This run uses the ASAP7 PDK with modified .lib files. The gates' delay, capacitance and power values were changed, so the results differ from those of the original ASAP7. The other PDK files (.lef, .gds, wire RC) are unchanged.

<file path="src/rtl/goldschmidt_ctrl.sv">
// Sequencing controller for an iterative Goldschmidt divider.
// Steps the shared multiplier through N, D and k updates for ITERS iterations, then flags the quotient valid.
//
// state | meaning
// ------+-------------------------------------------------------------
// IDLE  | waiting for start; ready high
// MUL_N | multiply the numerator path, load nNext (regA)
// MUL_D | multiply the divisor path, load dNext (regB)
// UPD_K | form the next correction factor, load kNext (regC)
// DONE  | quotient valid (or zero divisor reported) for one cycle
module goldschmidt_ctrl #(
    parameter int ITERS = 3
) (
    input  logic       clk,
    input  logic       reset,
    input  logic       start,
    input  logic       d_zero,
    output logic       ready,
    output logic       busy,
    output logic       done,
    output logic       div_by_zero,
    output logic       muxSelA,
    output logic [1:0] muxSelB,
    output logic       regA,
    output logic       regB,
    output logic       regC,
    output logic [1:0] iter
);

    localparam logic [1:0] LAST_ITER = 2'(ITERS - 1);

    typedef enum logic [2:0] {
        S_IDLE  = 3'd0,
        S_MUL_N = 3'd1,
        S_MUL_D = 3'd2,
        S_UPD_K = 3'd3,
        S_DONE  = 3'd4
    } state_t;

    state_t     state;
    state_t     state_nxt;
    logic [1:0] iter_nxt;
    logic       dbz_nxt;
    logic       first_iter;

    always_ff @(posedge clk or negedge reset) begin
        if (!reset) begin
            state       <= S_IDLE;
            iter        <= 2'd0;
            div_by_zero <= 1'b0;
        end else begin
            state       <= state_nxt;
            iter        <= iter_nxt;
            div_by_zero <= dbz_nxt;
        end
    end

    always_comb begin
        state_nxt = state;
        iter_nxt  = iter;
        dbz_nxt   = div_by_zero;
        case (state)
            S_IDLE: begin
                if (start) begin
                    iter_nxt  = 2'd0;
                    dbz_nxt   = d_zero;
                    state_nxt = d_zero ? S_DONE : S_MUL_N;
                end
            end
            S_MUL_N: state_nxt = (iter == LAST_ITER) ? S_DONE : S_MUL_D;
            S_MUL_D: state_nxt = S_UPD_K;
            S_UPD_K: begin
                state_nxt = S_MUL_N;
                iter_nxt  = iter + 2'd1;
            end
            S_DONE:  state_nxt = S_IDLE;
            default: state_nxt = S_IDLE;
        endcase
    end

    // Outputs are a pure decode of registered state/iter; inputs never reach them combinationally.
    assign first_iter = (iter == 2'd0);

    always_comb begin
        ready   = 1'b0;
        busy    = 1'b1;
        done    = 1'b0;
        muxSelA = 1'b0;
        muxSelB = 2'b00;
        regA    = 1'b0;
        regB    = 1'b0;
        regC    = 1'b0;
        case (state)
            S_IDLE: begin
                ready = 1'b1;
                busy  = 1'b0;
            end
            S_MUL_N: begin
                regA    = 1'b1;
                muxSelA = first_iter;
                muxSelB = first_iter ? 2'b00 : 2'b10;
            end
            S_MUL_D: begin
                regB    = 1'b1;
                muxSelA = first_iter;
                muxSelB = first_iter ? 2'b01 : 2'b11;
            end
            S_UPD_K: begin
                regC    = 1'b1;
                muxSelB = 2'b00;
            end
            S_DONE:  done = 1'b1;
            default: begin
                ready = 1'b0;
                busy  = 1'b1;
            end
        endcase
    end

endmodule

</file>
<file path="config.mk">
export PLATFORM = asap7
export DESIGN_NAME = goldschmidt_ctrl
export DESIGN_NICKNAME = d
export VERILOG_FILES = /design/src/rtl/goldschmidt_ctrl.sv
export SDC_FILE = /design/constraint.sdc
export NUM_CORES = 1
export LEC_CHECK = 0
export ABC_AREA = 1
export BUFFER_PORTS_ARGS = -buffer_cell BUFx2_ASAP7_75t_R
export CELL_PAD_IN_SITES_DETAIL_PLACEMENT = 1
export CELL_PAD_IN_SITES_GLOBAL_PLACEMENT = 1
export CORE_MARGIN = 2
export CORE_UTILIZATION = 25
export CORNER = TC
export DETAILED_ROUTE_END_ITERATION = 6
export PLACE_DENSITY_LB_ADDON = 0.1
export SLEW_MARGIN = 20
export SYNTH_ARGS = -nofsm -noshare
export SYNTH_HDL_FRONTEND = slang
export SYNTH_SLANG_ARGS = --single-unit
export TC_NLDM_LIB_FILES = /design/modified/asap7sc7p5t_AO_RVT_TT_nldm_211120.lib /design/modified/asap7sc7p5t_INVBUF_RVT_TT_nldm_220122.lib /design/modified/asap7sc7p5t_OA_RVT_TT_nldm_211120.lib /design/modified/asap7sc7p5t_SIMPLE_RVT_TT_nldm_211120.lib /design/modified/asap7sc7p5t_SEQ_RVT_TT_nldm_220123.lib
</file>
<file path="constraint.sdc">
# times in ps, capacitances in fF
create_clock -name clk -period 460 [get_ports clk]
set_clock_uncertainty 5 [all_clocks]
set_input_delay 46 -clock clk [delete_from_list [all_inputs] [get_ports clk]]
set_output_delay 46 -clock clk [all_outputs]
set_load 0.5 [all_outputs]
</file>
<file path="asap7_excerpts/config.mk">
# Excerpt of asap7/config.mk
# The design's config.mk overrides what is set with ?=.
export DONT_USE_CELLS          = *x1p*_ASAP7* *xp*_ASAP7*
export DONT_USE_CELLS          += SDF* ICG*
export IO_PLACER_H             ?= M4
export IO_PLACER_V             ?= M5
export MIN_ROUTING_LAYER       ?= M2
export MIN_CLK_ROUTING_LAYER   ?= M4
export MAX_ROUTING_LAYER       ?= M7
</file>
<file path="asap7_excerpts/tech.lef">
# Excerpt of asap7/lef/asap7_tech_1x_201209.lef
LAYER M1
  TYPE ROUTING ;
  DIRECTION VERTICAL ;
  PITCH 0.036 ;
  WIDTH 0.018 ;
END M1
LAYER M2
  TYPE ROUTING ;
  DIRECTION HORIZONTAL ;
  WIDTH 0.018 ;
  PITCH 0.045 0.036 ;
END M2
LAYER M3
  TYPE ROUTING ;
  DIRECTION VERTICAL ;
  PITCH 0.036 ;
  WIDTH 0.018 ;
END M3
LAYER M4
  TYPE ROUTING ;
  DIRECTION HORIZONTAL ;
  PITCH 0.048 ;
  WIDTH 0.024 ;
END M4
LAYER M5
  TYPE ROUTING ;
  DIRECTION VERTICAL ;
  PITCH 0.048 ;
  WIDTH 0.024 ;
END M5
LAYER M6
  TYPE ROUTING ;
  DIRECTION HORIZONTAL ;
  PITCH 0.064 ;
  WIDTH 0.032 ;
END M6
LAYER M7
  TYPE ROUTING ;
  DIRECTION VERTICAL ;
  PITCH 0.064 ;
  WIDTH 0.032 ;
  TYPE ROUTING ;
  DIRECTION VERTICAL ;
END M7
# Excerpt of asap7/lef/asap7sc7p5t_28_R_1x_220121a.lef
SITE asap7sc7p5t
  CLASS CORE ;
  SIZE 0.054 BY 0.270 ;
END asap7sc7p5t
</file>
<file path="asap7_excerpts/setRC.tcl">
# Excerpt of asap7/setRC.tcl
# kohm/um and fF/um, for estimates until the routed wires are extracted.
set_layer_rc -layer M2 -resistance 4.62311E-02 -capacitance 1.84542E-01
set_layer_rc -layer M3 -resistance 3.63251E-02 -capacitance 1.53955E-01
set_layer_rc -layer M4 -resistance 2.03083E-02 -capacitance 1.89434E-01
set_layer_rc -layer M5 -resistance 1.93005E-02 -capacitance 1.71593E-01
set_layer_rc -layer M6 -resistance 1.18619E-02 -capacitance 1.76146E-01
set_layer_rc -layer M7 -resistance 1.25311E-02 -capacitance 1.47030E-01
set_wire_rc -signal -resistance 3.23151E-02 -capacitance 1.73323E-01
set_wire_rc -clock -resistance 5.13971E-02 -capacitance 1.44549E-01
</file>
<file path="asap7_excerpts/modified/cells.lib">
/* Modified .lib (not the original ASAP7 values) */
/* An excerpt, not the whole library; the values are the modified ones that the flow read. Cells:
   for some kinds of gate, the type with the most total area after synthesis of the first run. It
   also covers part of the worst setup path after synthesis of the first run. Some of that path's
   arcs have their delay table, with only the index points near the path's slews and loads. Of an
   arc's conditions, only those that set its delay on the path are kept. Further tables are
   examples, with their first few index points only. All files have the units and conditions of the
   first. Other cells, attributes and tables are omitted. */
/* /design/modified/asap7sc7p5t_AO_RVT_TT_nldm_211120.lib (modified) */
library (asap7sc7p5t_AO_RVT_TT_nldm_211120) {
  delay_model : table_lookup;
  capacitive_load_unit (1,ff);
  leakage_power_unit : "1pW";
  time_unit : "1ps";
  voltage_unit : "1V";
  input_threshold_pct_fall : 50;
  input_threshold_pct_rise : 50;
  nom_voltage : 0.7;
  output_threshold_pct_fall : 50;
  output_threshold_pct_rise : 50;
  slew_lower_threshold_pct_fall : 10;
  slew_lower_threshold_pct_rise : 10;
  slew_upper_threshold_pct_fall : 90;
  slew_upper_threshold_pct_rise : 90;
  lu_table_template (delay_template_7x7_x1) {
    variable_1 : input_net_transition;
    variable_2 : total_output_net_capacitance;
  }
  cell (AOI21x1_ASAP7_75t_R) {
    area : 0.11664;
    leakage_power () {
      value : 71.097;
    }
    pin (Y) {
      direction : output;
      function : "(!A1 * !B) + (!A2 * !B)";
      max_capacitance : 23.04;
      timing () {
        related_pin : "B";
        timing_sense : negative_unate;
        timing_type : combinational;
        when : "(A1 * !A2)";
        cell_rise (delay_template_7x7_x1) {
          index_1 ("40, 80");
          index_2 ("0.36, 0.72, 1.44");
          values ( \
            "29.9709, 34.1226, 41.4603", \
            "38.6351, 44.3199, 54.083" \
          );
        }
      }
    }
    pin (A1) {
      direction : input;
      capacitance : 1.40178;
    }
    pin (A2) {
      direction : input;
      capacitance : 1.21374;
    }
    pin (B) {
      direction : input;
      capacitance : 1.42931;
    }
  }
}
/* /design/modified/asap7sc7p5t_INVBUF_RVT_TT_nldm_220122.lib (modified) */
library (asap7sc7p5t_INVBUF_RVT_TT_nldm_211120) {
  lu_table_template (delay_template_7x7_x1) {
    variable_1 : input_net_transition;
    variable_2 : total_output_net_capacitance;
  }
  cell (BUFx6f_ASAP7_75t_R) {
    area : 0.1458;
    leakage_power () {
      value : 171.894;
    }
    pin (Y) {
      direction : output;
      function : "A";
      max_capacitance : 184.32;
      timing () {
        related_pin : "A";
        timing_sense : positive_unate;
        timing_type : combinational;
        cell_rise (delay_template_7x7_x1) {
          index_1 ("5, 10");
          index_2 ("2.88, 5.76");
          values ( \
            "23.796, 27.7188", \
            "26.6002, 30.515" \
          );
        }
      }
    }
    pin (A) {
      direction : input;
      capacitance : 1.62387;
    }
  }
  cell (INVx1_ASAP7_75t_R) {
    area : 0.04374;
    leakage_power () {
      value : 40.927;
    }
    pin (Y) {
      direction : output;
      function : "!A";
      max_capacitance : 46.08;
      timing () {
        related_pin : "A";
        timing_sense : negative_unate;
        timing_type : combinational;
        cell_rise (delay_template_7x7_x1) {
          index_1 ("5, 10, 20");
          index_2 ("0.72, 1.44, 2.88");
          values ( \
            "12.9854, 18.5015, 29.2819", \
            "16.3548, 21.8379, 32.5483", \
            "21.7952, 28.705, 39.7894" \
          );
        }
      }
    }
    pin (A) {
      direction : input;
      capacitance : 0.855501;
    }
  }
}
/* /design/modified/asap7sc7p5t_OA_RVT_TT_nldm_211120.lib (modified) */
library (asap7sc7p5t_OA_RVT_TT_nldm_211120) {
  lu_table_template (delay_template_7x7_x1) {
    variable_1 : input_net_transition;
    variable_2 : total_output_net_capacitance;
  }
  power_lut_template (power_template_7x7_x1) {
    variable_1 : input_transition_time;
    variable_2 : total_output_net_capacitance;
  }
  cell (OAI21x1_ASAP7_75t_R) {
    area : 0.11664;
    leakage_power () {
      value : 128.878;
    }
    pin (Y) {
      direction : output;
      function : "(!A1 * !A2) + (!B)";
      max_capacitance : 46.08;
      timing () {
        related_pin : "A1";
        timing_sense : negative_unate;
        timing_type : combinational;
        cell_rise (delay_template_7x7_x1) {
          index_1 ("5, 10, 20");
          index_2 ("0.72, 1.44, 2.88");
          values ( \
            "12.2946, 15.6859, 22.4163", \
            "14.0998, 17.5251, 24.298", \
            "17.8443, 21.4474, 28.2438" \
          );
        }
      }
      internal_power () {
        related_pin : "B";
        when : "(!A1 * A2)";
        rise_power (power_template_7x7_x1) {
          index_1 ("5, 10, 20");
          index_2 ("0.72, 1.44");
          values ( \
            "0.353617, 0.357415", \
            "0.343316, 0.350195", \
            "0.33884, 0.340851" \
          );
        }
      }
    }
    pin (A1) {
      direction : input;
      capacitance : 1.52399;
    }
    pin (A2) {
      direction : input;
      capacitance : 1.30492;
    }
    pin (B) {
      direction : input;
      capacitance : 1.71345;
    }
  }
}
/* /design/modified/asap7sc7p5t_SIMPLE_RVT_TT_nldm_211120.lib (modified) */
library (asap7sc7p5t_SIMPLE_RVT_TT_nldm_211120) {
  lu_table_template (delay_template_7x7_x1) {
    variable_1 : input_net_transition;
    variable_2 : total_output_net_capacitance;
  }
  power_lut_template (power_template_7x7_x1) {
    variable_1 : input_transition_time;
    variable_2 : total_output_net_capacitance;
  }
  cell (AND2x2_ASAP7_75t_R) {
    area : 0.08748;
    leakage_power () {
      value : 130.314;
    }
    pin (Y) {
      direction : output;
      function : "(A * B)";
      max_capacitance : 92.16;
      timing () {
        related_pin : "A";
        timing_sense : positive_unate;
        timing_type : combinational;
        cell_rise (delay_template_7x7_x1) {
          index_1 ("5, 10");
          index_2 ("1.44, 2.88");
          values ( \
            "30.4135, 36.0217", \
            "32.3093, 37.9006" \
          );
        }
      }
    }
    pin (A) {
      direction : input;
      capacitance : 0.618657;
    }
    pin (B) {
      direction : input;
      capacitance : 0.673692;
    }
  }
  cell (NAND2x1_ASAP7_75t_R) {
    area : 0.08748;
    leakage_power () {
      value : 61.1278;
    }
    pin (Y) {
      direction : output;
      function : "(!A) + (!B)";
      max_capacitance : 46.08;
      internal_power () {
        related_pin : "B";
        rise_power (power_template_7x7_x1) {
          index_1 ("5, 10");
          index_2 ("0.72, 1.44");
          values ( \
            "0.176444, 0.183463", \
            "0.169503, 0.175002" \
          );
        }
      }
    }
    pin (A) {
      direction : input;
      capacitance : 1.17832;
    }
    pin (B) {
      direction : input;
      capacitance : 1.17849;
    }
  }
  cell (NAND3x2_ASAP7_75t_R) {
    area : 0.2916;
    pin (Y) {
      direction : output;
      function : "(!A) + (!B) + (!C)";
      max_capacitance : 92.16;
      timing () {
        related_pin : "C";
        timing_sense : negative_unate;
        timing_type : combinational;
        cell_rise (delay_template_7x7_x1) {
          index_1 ("80, 160");
          index_2 ("2.88, 5.76, 11.52");
          values ( \
            "59.2279, 70.8952, 89.9516", \
            "82.2842, 98.5913, 124.288" \
          );
        }
      }
    }
    pin (A) {
      direction : input;
      capacitance : 3.14617;
    }
    pin (B) {
      direction : input;
      capacitance : 3.0754;
    }
    pin (C) {
      direction : input;
      capacitance : 2.83776;
    }
  }
  cell (NOR2x2_ASAP7_75t_R) {
    area : 0.1458;
    leakage_power () {
      value : 96.8343;
    }
    pin (Y) {
      direction : output;
      function : "(!A * !B)";
      max_capacitance : 92.16;
      timing () {
        related_pin : "B";
        timing_sense : negative_unate;
        timing_type : combinational;
        cell_fall (delay_template_7x7_x1) {
          index_1 ("80, 160");
          index_2 ("1.44, 2.88, 5.76");
          values ( \
            "32.1628, 41.308, 55.7484", \
            "42.9645, 55.3818, 75.0404" \
          );
        }
      }
    }
    pin (A) {
      direction : input;
      capacitance : 2.78034;
    }
    pin (B) {
      direction : input;
      capacitance : 2.9532;
    }
  }
  cell (TIEHIx1_ASAP7_75t_R) {
    area : 0.04374;
    leakage_power () {
      value : 0.377038;
    }
    pin (H) {
      direction : output;
      function : "1";
    }
  }
  cell (XOR2x2_ASAP7_75t_R) {
    area : 0.16038;
    leakage_power () {
      value : 126.826;
    }
    pin (Y) {
      direction : output;
      function : "(A * !B) + (!A * B)";
      max_capacitance : 92.16;
      timing () {
        related_pin : "A";
        timing_sense : positive_unate;
        timing_type : combinational;
        when : "!B";
        cell_rise (delay_template_7x7_x1) {
          index_1 ("5, 10");
          index_2 ("1.44, 2.88");
          values ( \
            "25.0851, 29.3394", \
            "26.3987, 30.6501" \
          );
        }
      }
    }
    pin (A) {
      direction : input;
      capacitance : 1.28917;
    }
    pin (B) {
      direction : input;
      capacitance : 1.36084;
    }
  }
}
/* /design/modified/asap7sc7p5t_SEQ_RVT_TT_nldm_220123.lib (modified) */
library (asap7sc7p5t_SEQ_RVT_TT_nldm_220123) {
  lu_table_template (delay_template_7x7) {
    variable_1 : input_net_transition;
    variable_2 : total_output_net_capacitance;
  }
  power_lut_template (passive_power_template_7x1) {
    variable_1 : input_transition_time;
  }
  cell (DFFASRHQNx1_ASAP7_75t_R) {
    area : 0.37908;
    leakage_power () {
      value : 124.079;
    }
    pin (QN) {
      direction : output;
      function : "IQN";
      max_capacitance : 46.08;
      timing () {
        related_pin : "CLK";
        timing_sense : non_unate;
        timing_type : rising_edge;
        cell_fall (delay_template_7x7) {
          index_1 ("5, 10");
          index_2 ("2.88, 5.76, 11.52");
          values ( \
            "99.4798, 119.355, 151.345", \
            "102.039, 121.914, 153.911" \
          );
        }
      }
    }
    pin (CLK) {
      direction : input;
      capacitance : 0.564737;
      internal_power () {
        when : "(!D * !RESETN * !SETN * !QN)";
        rise_power (passive_power_template_7x1) {
          index_1 ("5, 10, 20");
          values ( \
            "0.232302, 0.229774, 0.225528" \
          );
        }
      }
    }
    pin (D) {
      direction : input;
      capacitance : 0.685248;
    }
    pin (RESETN) {
      direction : input;
      capacitance : 0.902544;
    }
    pin (SETN) {
      direction : input;
      capacitance : 1.31693;
    }
    ff (IQN,IQNN) {
      clear : "!SETN";
      clocked_on : "CLK";
      next_state : "!D";
      preset : "!RESETN";
    }
  }
}
</file>
Results with the modified .lib:
* The excerpt's cells in the synthesized netlist of the first run
** Cells by type
- DFFASRHQNx1 :: count 6, total area 2.274 sq um
- NAND2x1 :: count 6, total area 0.525 sq um
- OAI21x1 :: count 4, total area 0.467 sq um
- NOR2x2 :: count 3, total area 0.437 sq um
- NAND3x2 :: count 1, total area 0.292 sq um
- INVx1 :: count 6, total area 0.262 sq um
- XOR2x2 :: count 1, total area 0.160 sq um
- BUFx6f :: count 1, total area 0.146 sq um
- AOI21x1 :: count 1, total area 0.117 sq um
- AND2x2 :: count 1, total area 0.087 sq um
- TIEHIx1 :: count 1, total area 0.044 sq um
- other types (12) :: count 15, total area 1.589 sq um
- all cells :: count 46, total area 6.401 sq um

* Worst setup path after synthesis of the first run, arc by arc
No wires, ideal clock.
** Launch
- Kind :: register -> register
- Launch clock arrival :: 0.0 ps
** Arc by arc
- DFFASRHQNx1 :: timing arc CLK->QN, transitions rise->fall, input slew 0.0 ps, output load 10.46 fF, arc delay 142.9 ps, output arrival 142.9 ps
- NAND3x2 :: timing arc C->Y, transitions fall->rise, input slew 126.3 ps, output load 9.32 fF, arc delay 101.1 ps, output arrival 244.0 ps
- NOR2x2 :: timing arc B->Y, transitions rise->fall, input slew 111.5 ps, output load 2.87 fF, arc delay 46.8 ps, output arrival 290.8 ps
- AOI21x1 :: timing arc B->Y, transitions fall->rise, input slew 51.5 ps, output load 0.69 fF, arc delay 36.6 ps, output arrival 327.4 ps
** End of the path
- Data arrival time :: 327.4 ps
- Required time :: 421.6 ps
- Path slack :: 94.3 ps

Results with the modified .lib:
==> impl_metrics.prom, run 1 <==
# TYPE chip_impl_metric gauge
chip_impl_metric{name="worst_slew_margin_rel",unit=""} 0.661
chip_impl_metric{name="area_growth",unit="%"} 46.9
chip_impl_metric{name="design.die.area",unit="um^2"} 82.1
chip_impl_metric{name="clockBufferDepth",unit=""} 2
chip_impl_metric{name="final_util",unit=""} 0.389
chip_impl_metric{name="netlist_instances",unit=""} 46
chip_impl_metric{name="grt_pass1_wl",unit="um"} 243
chip_impl_metric{name="placer_s_final_routability_congestion_estimate",unit=""} 0.488
chip_impl_metric{name="totalWireLength",unit="um"} 144
chip_impl_metric{name="timing.final.hold_violations",unit=""} 0
chip_impl_metric{name="setup_violations",unit=""} 0
chip_impl_metric{name="horiz_die_dim",unit="um"} 9.06
chip_impl_metric{name="netSwitchingPower",unit="W"} 0.0000783
chip_impl_info{name="setup.worst_path.end_class",value="output pin"} 1
chip_impl_metric{name="post_cts.resized_instances",unit=""} 0
chip_impl_info{name="largest_cells_by_area_after_synthesis",value="DFFASRHQNx1_ASAP7_75t_R 36%, NAND2x1_ASAP7_75t_R 8.2%, OAI21x1_ASAP7_75t_R 7.3%, NOR2x2_ASAP7_75t_R 6.8%, NAND3x2_ASAP7_75t_R 4.6%"} 1
chip_impl_metric{name="pwr_density_cell",unit="nW/um^2"} 15600
chip_impl_metric{name="antenna_cells_inserted",unit=""} 0
chip_impl_info{name="rsz0062_at_grt",value="false"} 1
chip_impl_metric{name="seq_pwr_share",unit=""} 0.223
chip_impl_metric{name="viasPerCell",unit=""} 4.32
chip_impl_metric{name="drtIter0Drc",unit=""} 3
chip_impl_metric{name="max_stage_delay",unit="ps"} 119
chip_impl_info{name="worstSetupPathType",value="reg2out"} 1
chip_impl_metric{name="ant_nets",unit=""} 0
chip_impl_metric{name="grt_use_total",unit=""} 0.0249
chip_impl_metric{name="final-max-slew-violation-count",unit=""} 0
chip_impl_info{name="synth_flop_cell",value="DFFASRHQNx1_ASAP7_75t_R"} 1
chip_impl_metric{name="synthesis.area_per_instance",unit="um^2"} 0.139
chip_impl_metric{name="first_global_vias",unit=""} 520
chip_impl_metric{name="postSynthRegisterBits",unit=""} 6
chip_impl_info{name="run_status",value="finished, final reports clean"} 1
chip_impl_metric{name="worstPathMaxFanout",unit=""} 5
chip_impl_metric{name="global_route.overflow_total",unit=""} 0
chip_impl_metric{name="required",unit="ps"} 409
chip_impl_info{name="cpMaxStageDelayCell",value="DFFASRHQNx1_ASAP7_75t_R"} 1
chip_impl_metric{name="power.leakage",unit="nW"} 3.70
chip_impl_metric{name="synth.yosys.warnings",unit=""} 1
chip_impl_metric{name="share_of_post_route_cells_with_drive_strength_above_1",unit=""} 0.514
chip_impl_metric{name="pwr-share-comb",unit=""} 0.696
chip_impl_metric{name="clk_pin_slew_worst_paths",unit="ps"} 24
chip_impl_metric{name="htreeDepth",unit=""} 1
chip_impl_metric{name="worstPathArrival",unit="ps"} 391
chip_impl_metric{name="post_dp_hpwl",unit="um"} 128
chip_impl_metric{name="tightestPinTransition",unit="ps"} 108
chip_impl_metric{name="seq_area_frac_synth",unit=""} 0.355
chip_impl_metric{name="detailed_routing_iterations_pass_1",unit=""} 2
chip_impl_metric{name="detailroute.via_count",unit=""} 475
chip_impl_metric{name="path_depth",unit=""} 4
chip_impl_metric{name="largest_net_degree_at_the_start_of_global_routing",unit=""} 7
chip_impl_info{name="critical_path_cell_sequence",value="NAND2x1, NOR2x1, OA211x2, BUFx2"} 1
chip_impl_metric{name="area_share_of_the_leading_cell_type_in_the_synthesized_netlist",unit=""} 0.355
chip_impl_metric{name="timing.final.crit_share",unit=""} 0.960
chip_impl_metric{name="share_clk_of_total_power",unit=""} 0.081
chip_impl_metric{name="setup_tns",unit="ps"} 0
chip_impl_metric{name="net_sw_frac",unit=""} 0.534
chip_impl_metric{name="ir_drop",unit="mV"} 3.78
chip_impl_metric{name="worst-path-buf-inv",unit=""} 1
chip_impl_metric{name="drt-wirelength-per-cell",unit="um"} 1.31
chip_impl_metric{name="floorplan.rows",unit=""} 18
chip_impl_metric{name="synth_async_sr_flop_share",unit=""} 1.00
chip_impl_metric{name="start_util",unit=""} 0.265
chip_impl_metric{name="timing.reg2reg.worst_path_depth",unit=""} 4
chip_impl_metric{name="cts-buffers-inserted",unit=""} 3
chip_impl_metric{name="yosys.cell_types.count",unit=""} 23
chip_impl_info{name="cts.root.buffer_cell",value="BUFx2_ASAP7_75t_R"} 1
chip_impl_info{name="cts_tree",value="built"} 1
chip_impl_metric{name="clk_latency_worst_skew_pair",unit="ps"} 66
chip_impl_metric{name="layout.filler_cells",unit=""} 170
chip_impl_info{name="worst_path_dominant_cell_family",value="flip-flops"} 1
chip_impl_metric{name="chipHeight",unit="um"} 9.06
chip_impl_metric{name="drcViolationCount",unit=""} 0
chip_impl_info{name="synth_top_cells_by_count",value="6 x DFFASRHQNx1_ASAP7_75t_R, 6 x INVx1_ASAP7_75t_R, 6 x NAND2x1_ASAP7_75t_R, 4 x OAI21x1_ASAP7_75t_R"} 1
chip_impl_info{name="critical_path.reg2reg.startpoint",value="state[0]$_DFFE_PN0P_"} 1
chip_impl_metric{name="cell_area_synth",unit="um^2"} 6.40
chip_impl_metric{name="io_pins",unit=""} 16
chip_impl_metric{name="period_minus_slack",unit="ps"} 442
chip_impl_info{name="hold_path.class",value="in2async"} 1
chip_impl_metric{name="area_of_the_core_region",unit="um^2"} 24.1
chip_impl_metric{name="achievable-frequency",unit="GHz"} 2.26
chip_impl_metric{name="drv_cap",unit=""} 0
chip_impl_info{name="cp-start-kind",value="register"} 1
chip_impl_info{name="synth_top_area_cell",value="DFFASRHQNx1_ASAP7_75t_R"} 1
chip_impl_metric{name="io_buffers",unit=""} 15
chip_impl_metric{name="fin_nets",unit=""} 80
chip_impl_metric{name="number_of_clock_sinks",unit=""} 6
chip_impl_info{name="cp-startpoint",value="state[2]$_DFFE_PN0P_"} 1
chip_impl_metric{name="p_int",unit="W"} 0.0000683
[cell usage in the layout (no fill, tap or decap), drive strengths merged]
cell type	synthesis	final
NAND3	2	2
NOR2	6	6
AND3	1	1
AND2	1	1
OAI22	1	1
OAI21	4	4
OA211	1	1
OA22	2	2
DFFASRHQN	6	6
TIEHI	1	6
INV	9	9
AO21	1	1
BUF	2	25
NAND2	7	7
AOI21	1	1
XOR2	1	1
[what timing repair did]
item                       4_1_cts  5_1_grt
setup buffers                    0        2
hold buffers                     2        0
hold endpoints to repair         6        0
setup endpoints to repair        0        1
[kinds of logic after synthesis]
kind of cell           count (synthesis)  share of synthesized area
XOR/XNOR                               1                     0.0251
other                                  1                    0.00683
AO/OA/AOI/OAI                         10                      0.191
AND/OR/NAND/NOR                       17                      0.312
buffers and inverters                 11                      0.109
flip-flops                             6                      0.355
[power by group through the flow]
stage          Sequential [W]  Clock (W)  Combinational, W
2_1_floorplan       0.0000370          0         0.0000728
3_3_place_gp        0.0000347          0         0.0000990
3_5_place_dp        0.0000348          0         0.0000989
4_1_cts             0.0000344  0.0000122         0.0000992
5_1_grt             0.0000333  0.0000131          0.000108
6_report            0.0000327  0.0000118          0.000102
[metrics by stage]
| step | instance area (um^2) | power, W | setup slack [ps] | std cells | hold slack (ps) |
|---|---|---|---|---|---|
| global route | 9.40 | 0.000155 | 1.86 | 110 | 18.3 |
| global placement | 8.81 | 0.000134 | 75.6 | 103 | 42.4 |
| floorplan | 6.62 | 0.000110 | 94.3 | 51 | 9.68 |
| finish | 9.40 | 0.000147 | 18.2 | 110 | 20.2 |
| CTS | 9.17 | 0.000146 | 1.33 | 108 | 19.8 |
| detailed placement | 8.81 | 0.000134 | 80.4 | 103 | 42.5 |
[layer usage]
layer | track usage | vias up | wire, um | part of all wire
M2 | 0.0373 | 247 | 44 | 0.31
M4 | 0.0163 | 17 | 10 | 0.069
M5 | 0.0176 | 0 | 15 | 0.10
M1 | - | 192 | - | -
M7 | 0 | - | 0 | 0
M6 | 0 | 0 | 0 | 0
M3 | 0.0512 | 19 | 73 | 0.51
[layout make-up]
class / count / area [um^2] / share of cell area
tie: 6 / 0.262 / 0.0279
clock buffer: 3 / 0.219 / 0.0233
timing repair buffer: 22 / 1.74 / 0.184
tap: 36 / 1.05 / 0.112
multi-input combinational: 28 / 3.38 / 0.360
inverter: 9 / 0.481 / 0.0512
sequential: 6 / 2.27 / 0.242
[path summary, 6_finish.rpt]
path	endpoint	slack, ps
worst max-delay path	muxSelA	18
worst max register to register	state[2]$_DFFE_PN0P_	102
worst min-delay path	iter[1]$_DFFE_PN0P_	20
worst min register to register	iter[1]$_DFFE_PN0P_	112
max in group asynchronous	state[0]$_DFFE_PN0P_	403
min in group clk	state[0]$_DFFE_PN0P_	24
[worst min-delay path: cells and delay by family]
kind	cells	cell delay, ps
buffers and inverters	3	97
[sequential cells by signal, summed over array words and instances, names as in the netlist]
name         flops
div_by_zero      1
iter             2
state            3
Power figures use the tool's default switching activity.
==> run 2: changes to the inputs <==
--- a/config.mk
+++ b/config.mk
@@ -12,6 +12,7 @@
 export CORE_MARGIN = 2
 export CORE_UTILIZATION = 25
 export CORNER = TC
+export CTS_BUF_LIST = BUFx4_ASAP7_75t_R BUFx8_ASAP7_75t_R BUFx16f_ASAP7_75t_R
 export DETAILED_ROUTE_END_ITERATION = 6
 export PLACE_DENSITY_LB_ADDON = 0.1
 export SLEW_MARGIN = 20
Results with the modified .lib:
==> impl_metrics.prom, run 2 (synthesized netlist as in run 1, its figures left out) <==
# TYPE chip_impl_metric gauge
chip_impl_metric{name="final_util",unit=""} 0.396
chip_impl_metric{name="global_route.overflow_total",unit=""} 0
chip_impl_metric{name="grt_use_total",unit=""} 0.0250
chip_impl_info{name="setup.worst_path.end_class",value="output pin"} 1
chip_impl_metric{name="first_global_vias",unit=""} 531
chip_impl_metric{name="achievable-frequency",unit="GHz"} 2.26
chip_impl_info{name="worst_path_dominant_cell_family",value="flip-flops"} 1
chip_impl_metric{name="pwr_density_cell",unit="nW/um^2"} 15900
chip_impl_metric{name="final-max-slew-violation-count",unit=""} 0
chip_impl_metric{name="worst-path-buf-inv",unit=""} 1
chip_impl_metric{name="placer_s_final_routability_congestion_estimate",unit=""} 0.488
chip_impl_metric{name="max_stage_delay",unit="ps"} 114
chip_impl_metric{name="period_minus_slack",unit="ps"} 442
chip_impl_metric{name="final.hold.worst_slack",unit="ps"} 8.47
chip_impl_metric{name="dpl_worst_slack",unit="ps"} 80.4
chip_impl_metric{name="design.die.area",unit="um^2"} 82.1
chip_impl_metric{name="fin_nets",unit=""} 80
chip_impl_metric{name="setup_tns",unit="ps"} 0
chip_impl_info{name="cts.root.buffer_cell",value="BUFx4_ASAP7_75t_R"} 1
chip_impl_metric{name="timing.final.hold_violations",unit=""} 0
chip_impl_info{name="run_status",value="finished, final reports clean"} 1
chip_impl_metric{name="dpl_cell_area",unit="um^2"} 8.81
chip_impl_info{name="mostFrequentLayoutCell",value="BUFx2_ASAP7_75t_R"} 1
chip_impl_metric{name="start_util",unit=""} 0.265
chip_impl_info{name="hold_path.class",value="in2async"} 1
chip_impl_metric{name="required",unit="ps"} 409
chip_impl_metric{name="number_of_clock_sinks",unit=""} 6
chip_impl_metric{name="post_dp_hpwl",unit="um"} 128
chip_impl_metric{name="drv_cap",unit=""} 0
chip_impl_metric{name="tightestPinTransition",unit="ps"} 108
chip_impl_metric{name="worstPathMaxFanout",unit=""} 5
chip_impl_metric{name="ir_drop",unit="mV"} 3.62
chip_impl_metric{name="io_pins",unit=""} 16
chip_impl_info{name="cp-start-kind",value="register"} 1
chip_impl_info{name="rsz0062_at_grt",value="false"} 1
chip_impl_metric{name="worst_slew_margin_rel",unit=""} 0.661
chip_impl_metric{name="antenna_cells_inserted",unit=""} 0
chip_impl_metric{name="share_of_post_route_cells_with_drive_strength_above_1",unit=""} 0.514
chip_impl_metric{name="setup_slack",unit="ps"} 17.7
chip_impl_metric{name="detailroute.via_count",unit=""} 478
chip_impl_metric{name="io_buffers",unit=""} 15
chip_impl_metric{name="power.leakage",unit="nW"} 3.81
chip_impl_info{name="final_cell_mix",value="17 x BUFx2_ASAP7_75t_R, 6 x INVx1_ASAP7_75t_R, 6 x NAND2x1_ASAP7_75t_R, 6 x DFFASRHQNx1_ASAP7_75t_R, 6 x TIEHIx1_ASAP7_75t_R"} 1
chip_impl_metric{name="setup_violations",unit=""} 0
chip_impl_metric{name="worstPathArrival",unit="ps"} 391
chip_impl_info{name="cpMaxStageDelayCell",value="DFFASRHQNx1_ASAP7_75t_R"} 1
chip_impl_metric{name="ant_nets",unit=""} 0
chip_impl_metric{name="viasPerCell",unit=""} 4.35
chip_impl_metric{name="clk_pin_slew_worst_paths",unit="ps"} 20
chip_impl_metric{name="drt-wirelength-per-cell",unit="um"} 1.30
chip_impl_metric{name="number_of_flip_flops_under_the_largest_register_name",unit=""} 3
chip_impl_info{name="critical_path_cell_sequence",value="NAND2x1, NOR2x1, OA211x2, BUFx2"} 1
chip_impl_metric{name="drcViolationCount",unit=""} 0
chip_impl_metric{name="postLayoutCellArea",unit="um^2"} 9.55
chip_impl_metric{name="floorplan.rows",unit=""} 18
chip_impl_metric{name="grt_pass1_wl",unit="um"} 245
chip_impl_metric{name="totalWireLength",unit="um"} 143
chip_impl_metric{name="chipHeight",unit="um"} 9.06
chip_impl_info{name="worstSetupPathType",value="reg2out"} 1
chip_impl_metric{name="clk_latency_worst_skew_pair",unit="ps"} 79
chip_impl_info{name="biggestRegsByFlops",value="state x3, iter x2, div_by_zero x1"} 1
chip_impl_metric{name="horiz_die_dim",unit="um"} 9.06
chip_impl_info{name="cts_tree",value="built"} 1
chip_impl_metric{name="area_growth",unit="%"} 49.2
chip_impl_info{name="largest-register",value="state"} 1
chip_impl_metric{name="area_of_the_core_region",unit="um^2"} 24.1
chip_impl_metric{name="timing.final.crit_share",unit=""} 0.961
chip_impl_metric{name="cts-buffers-inserted",unit=""} 3
chip_impl_metric{name="htreeDepth",unit=""} 1
chip_impl_metric{name="detailed_routing_iterations_pass_1",unit=""} 2
chip_impl_metric{name="clockBufferDepth",unit=""} 2
chip_impl_metric{name="largest_net_degree_at_the_start_of_global_routing",unit=""} 7
chip_impl_metric{name="drtIter0Drc",unit=""} 3
run 2: worst reg2reg max path: stages, from the launching register on:
cell and delay [ps]:
DFFASRHQNx1_ASAP7_75t_R 117, BUFx3_ASAP7_75t_R 67, NAND3x2_ASAP7_75t_R 57, NOR2x2_ASAP7_75t_R 43
AOI21x1_ASAP7_75t_R 36
run 2: report_power, final:
group	leakage, nW	total, W	internal, W	switching [W]
sequential	0.418	0.0000331	0.0000212	0.0000119
combinational	3.24	0.000103	0.0000431	0.0000601
clock	0.150	0.0000156	0.00000880	0.00000677
total	3.81	0.000152	0.0000731	0.0000787
run 2: metal layers:
metal / wire (um) / global-route usage / up-vias
M4: 10 / 0.0163 / 17
M3: 73 / 0.0508 / 19
M5: 15 / 0.0176 / 0
M6: 0 / 0 / 0
M2: 43 / 0.0387 / 250
M7: 0 / 0 / -
M1: - / - / 192
run 2: what timing repair did:
| action | CTS | global route |
|---|---|---|
| setup buffers | 1 | 1 |
| hold buffers | 2 | 0 |
| hold endpoints to repair | 6 | 0 |
| setup endpoints to repair | 1 | 3 |
| gates resized for setup | 0 | 1 |
| pin swaps | 2 | 0 |
run 2: worst paths after layout:
path,startpoint,cells past startpoint,slack [ps],to
max in group asynchronous,reset,3,418,state[1]$_DFFE_PN0P_
worst min register to register,iter[1]$_DFFE_PN0P_,1,112,iter[1]$_DFFE_PN0P_
worst max-delay path,state[0]$_DFFE_PN0P_,4,18,muxSelA
min in group clk,d_zero,3,13,state[0]$_DFFE_PN0P_
worst max register to register,state[2]$_DFFE_PN0P_,4,107,state[2]$_DFFE_PN0P_
worst min-delay path,reset,3,8,iter[1]$_DFFE_PN0P_
run 2: layout make-up:
class / instances / area (um^2)
Fill cell: 167 / 14.6
Clock buffer: 3 / 0.306
Inverter: 9 / 0.481
Multi-Input combinational cell: 28 / 3.38
Tie cell: 6 / 0.262
Sequential cell: 6 / 2.27
Tap cell: 36 / 1.05
Timing Repair Buffer: 22 / 1.79
run 2: per-stage QoR:
stage	instances	power [W]
global route	110	0.000160
finish	110	0.000152
CTS	109	0.000152
detailed placement	103	0.000134
floorplan	51	0.000110
global placement	103	0.000134
==> run 3: changes to the inputs <==
--- a/config.mk
+++ b/config.mk
@@ -10,7 +10,7 @@
 export CELL_PAD_IN_SITES_DETAIL_PLACEMENT = 1
 export CELL_PAD_IN_SITES_GLOBAL_PLACEMENT = 1
 export CORE_MARGIN = 2
-export CORE_UTILIZATION = 25
+export CORE_UTILIZATION = 38
 export CORNER = TC
 export CTS_BUF_LIST = BUFx4_ASAP7_75t_R BUFx8_ASAP7_75t_R BUFx16f_ASAP7_75t_R
 export DETAILED_ROUTE_END_ITERATION = 6
Results with the modified .lib:
==> impl_metrics.prom, run 3 (synthesized netlist as in run 1, its figures left out) <==
# TYPE chip_impl_metric gauge
chip_impl_info{name="run_status",value="finished, final reports clean"} 1
chip_impl_metric{name="area_growth",unit="%"} 43.3
chip_impl_metric{name="antenna_cells_inserted",unit=""} 0
chip_impl_metric{name="fin_nets",unit=""} 79
chip_impl_info{name="cts.root.buffer_cell",value="BUFx4_ASAP7_75t_R"} 1
chip_impl_metric{name="worstPathArrival",unit="ps"} 397
chip_impl_metric{name="setup_slack",unit="ps"} 12.4
chip_impl_info{name="critical_path.reg2reg.endpoint",value="state[2]$_DFFE_PN0P_"} 1
chip_impl_metric{name="pwr_density_cell",unit="nW/um^2"} 16400
chip_impl_metric{name="setup_violations",unit=""} 0
chip_impl_metric{name="final-max-slew-violation-count",unit=""} 0
chip_impl_metric{name="largest_net_degree_at_the_start_of_global_routing",unit=""} 7
chip_impl_metric{name="timing.final.crit_share",unit=""} 0.973
chip_impl_metric{name="viasPerCell",unit=""} 4.87
chip_impl_metric{name="net_sw_frac",unit=""} 0.526
chip_impl_metric{name="chipHeight",unit="um"} 8.10
chip_impl_metric{name="final_util",unit=""} 0.599
chip_impl_metric{name="post_dp_hpwl",unit="um"} 127
chip_impl_metric{name="placer_s_final_routability_congestion_estimate",unit=""} 0.513
chip_impl_metric{name="drtIter0Drc",unit=""} 10
chip_impl_info{name="mostFrequentLayoutCell",value="BUFx2_ASAP7_75t_R"} 1
chip_impl_metric{name="ir_drop",unit="mV"} 3.48
chip_impl_metric{name="share_of_post_route_cells_with_drive_strength_above_1",unit=""} 0.507
chip_impl_metric{name="dpl_worst_slack",unit="ps"} 42.9
chip_impl_metric{name="pwr-share-comb",unit=""} 0.680
chip_impl_metric{name="period_minus_slack",unit="ps"} 448
chip_impl_metric{name="area_of_the_core_region",unit="um^2"} 15.3
chip_impl_metric{name="clockBufferDepth",unit=""} 2
chip_impl_metric{name="clk_latency_worst_skew_pair",unit="ps"} 79
chip_impl_info{name="cpMaxStageDelayCell",value="DFFASRHQNx1_ASAP7_75t_R"} 1
chip_impl_metric{name="ant_nets",unit=""} 0
chip_impl_metric{name="required",unit="ps"} 409
chip_impl_metric{name="tightestPinTransition",unit="ps"} 109
chip_impl_metric{name="worst-path-buf-inv",unit=""} 1
chip_impl_metric{name="timing.reg2reg.worst_path_depth",unit=""} 4
chip_impl_metric{name="drcViolationCount",unit=""} 0
chip_impl_metric{name="achievable-frequency",unit="GHz"} 2.23
chip_impl_metric{name="cts-buffers-inserted",unit=""} 3
chip_impl_info{name="cts_tree",value="built"} 1
chip_impl_metric{name="max_stage_delay",unit="ps"} 117
chip_impl_info{name="cp-start-kind",value="register"} 1
chip_impl_metric{name="io_buffers",unit=""} 15
chip_impl_metric{name="share_clk_of_total_power",unit=""} 0.105
chip_impl_metric{name="detailed_routing_iterations_pass_1",unit=""} 2
chip_impl_metric{name="first_global_vias",unit=""} 536
chip_impl_info{name="critical_path_cell_sequence",value="NAND2x1, NOR2x1, OA211x2, BUFx2"} 1
chip_impl_metric{name="htreeDepth",unit=""} 1
chip_impl_metric{name="start_util",unit=""} 0.418
chip_impl_metric{name="clk_pin_slew_worst_paths",unit="ps"} 20
chip_impl_metric{name="detailroute.via_count",unit=""} 492
chip_impl_metric{name="grt_use_total",unit=""} 0.0316
chip_impl_metric{name="timing.final.hold_violations",unit=""} 0
chip_impl_metric{name="setup_tns",unit="ps"} 0
chip_impl_metric{name="netSwitchingPower",unit="W"} 0.0000792
chip_impl_info{name="worst_path_dominant_cell_family",value="flip-flops"} 1
chip_impl_metric{name="design.die.area",unit="um^2"} 65.7
chip_impl_metric{name="io_pins",unit=""} 16
chip_impl_metric{name="power.leakage",unit="nW"} 3.70
chip_impl_metric{name="number_of_flip_flops_under_the_largest_register_name",unit=""} 3
chip_impl_info{name="setup.worst_path.end_class",value="output pin"} 1
chip_impl_metric{name="grt_pass1_wl",unit="um"} 257
chip_impl_metric{name="post_cts.resized_instances",unit=""} 0
chip_impl_info{name="critical_path.reg2reg.startpoint",value="state[2]$_DFFE_PN0P_"} 1
chip_impl_info{name="hold_path.class",value="in2async"} 1
chip_impl_metric{name="global_route.overflow_total",unit=""} 0
chip_impl_metric{name="worst_slew_margin_rel",unit=""} 0.658
chip_impl_metric{name="number_of_clock_sinks",unit=""} 6
chip_impl_metric{name="worstPathMaxFanout",unit=""} 5
chip_impl_metric{name="layout.filler_cells",unit=""} 122
chip_impl_metric{name="seq_pwr_share",unit=""} 0.215
chip_impl_metric{name="drt-wirelength-per-cell",unit="um"} 1.53
chip_impl_info{name="final_cell_mix",value="17 x BUFx2_ASAP7_75t_R, 6 x INVx1_ASAP7_75t_R, 6 x NAND2x1_ASAP7_75t_R, 6 x DFFASRHQNx1_ASAP7_75t_R, 6 x TIEHIx1_ASAP7_75t_R"} 1
chip_impl_info{name="rsz0062_at_grt",value="false"} 1
chip_impl_metric{name="drv_cap",unit=""} 0
chip_impl_metric{name="totalWireLength",unit="um"} 155
chip_impl_metric{name="floorplan.rows",unit=""} 14
chip_impl_info{name="biggestRegsByFlops",value="state x3, iter x2, div_by_zero x1"} 1
chip_impl_info{name="largest-register",value="state"} 1
chip_impl_metric{name="timing.reg2reg.setup_slack",unit="ps"} 101
chip_impl_metric{name="path_depth",unit=""} 4
chip_impl_info{name="worstSetupPathType",value="reg2out"} 1
chip_impl_metric{name="horiz_die_dim",unit="um"} 8.10
chip_impl_metric{name="p_int",unit="W"} 0.0000712
run 3: cell count changes in the layout (fill, tap and decap cells not counted), sizes merged:
cell	previous run	this run
BUF	25	24
run 3: final cells by class:
cell class | instances | area, um^2 | share of cell area
Clock buffer | 3 | 0.306 | 0.0334
Tap cell | 28 | 0.816 | 0.0890
Timing Repair Buffer | 21 | 1.65 | 0.180
Multi-Input combinational cell | 28 | 3.38 | 0.369
Sequential cell | 6 | 2.27 | 0.248
Tie cell | 6 | 0.262 | 0.0286
Inverter | 9 | 0.481 | 0.0525
run 3: power by group through the flow:
stage / registers, W / clock network (W) / logic [W]
6_report: 0.0000324 / 0.0000157 / 0.000102
5_1_grt: 0.0000331 / 0.0000167 / 0.000107
4_1_cts: 0.0000326 / 0.0000158 / 0.000104
3_5_place_dp: 0.0000365 / 0 / 0.0000960
3_3_place_gp: 0.0000361 / 0 / 0.0000953
2_1_floorplan: 0.0000370 / 0 / 0.0000728
run 3: stage by stage:
stage          total power (W)  std cells  area [um^2]  hold slack [ps]
3_5_place_dp          0.000132         94         8.49             42.2
5_1_grt               0.000157        101         9.17             12.2
2_1_floorplan         0.000110         51         6.62             9.68
3_3_place_gp          0.000131         94         8.49             42.0
4_1_cts               0.000152        101         9.17             10.1
6_report              0.000150        101         9.17             9.40
run 3: worst max path at each step:
stage | startpoint | end | slack (ps)
2_1_floorplan | state[0]$_DFFE_PN0P_ | state[2]$_DFFE_PN0P_ | 94
4_1_cts | state[2]$_DFFE_PN0P_ | muxSelA | 5
5_1_grt | state[2]$_DFFE_PN0P_ | muxSelA | 0.4
6_report | state[2]$_DFFE_PN0P_ | muxSelA | 12
3_5_place_dp | state[2]$_DFFE_PN0P_ | muxSelA | 43
3_3_place_gp | state[2]$_DFFE_PN0P_ | muxSelA | 46
run 3: layer usage:
metal,vias to the layer above,track usage,routed length [um]
M1,190,-,-
M2,261,0.0519,49
M3,26,0.0686,83
M4,15,0.0172,11
M5,0,0.0162,11
M6,0,0,0
M7,-,0,0
run 3: what timing repair did:
item	4_1_cts	5_1_grt
endpoints found under the setup margin	4	1
hold endpoints to repair	6	0
pin swaps	0	1
setup buffers	2	0
hold buffers	2	0
run 3: worst min-delay path: cells and delay by family:
kind	cells	cell delay (ps)
buffers and inverters	3	99
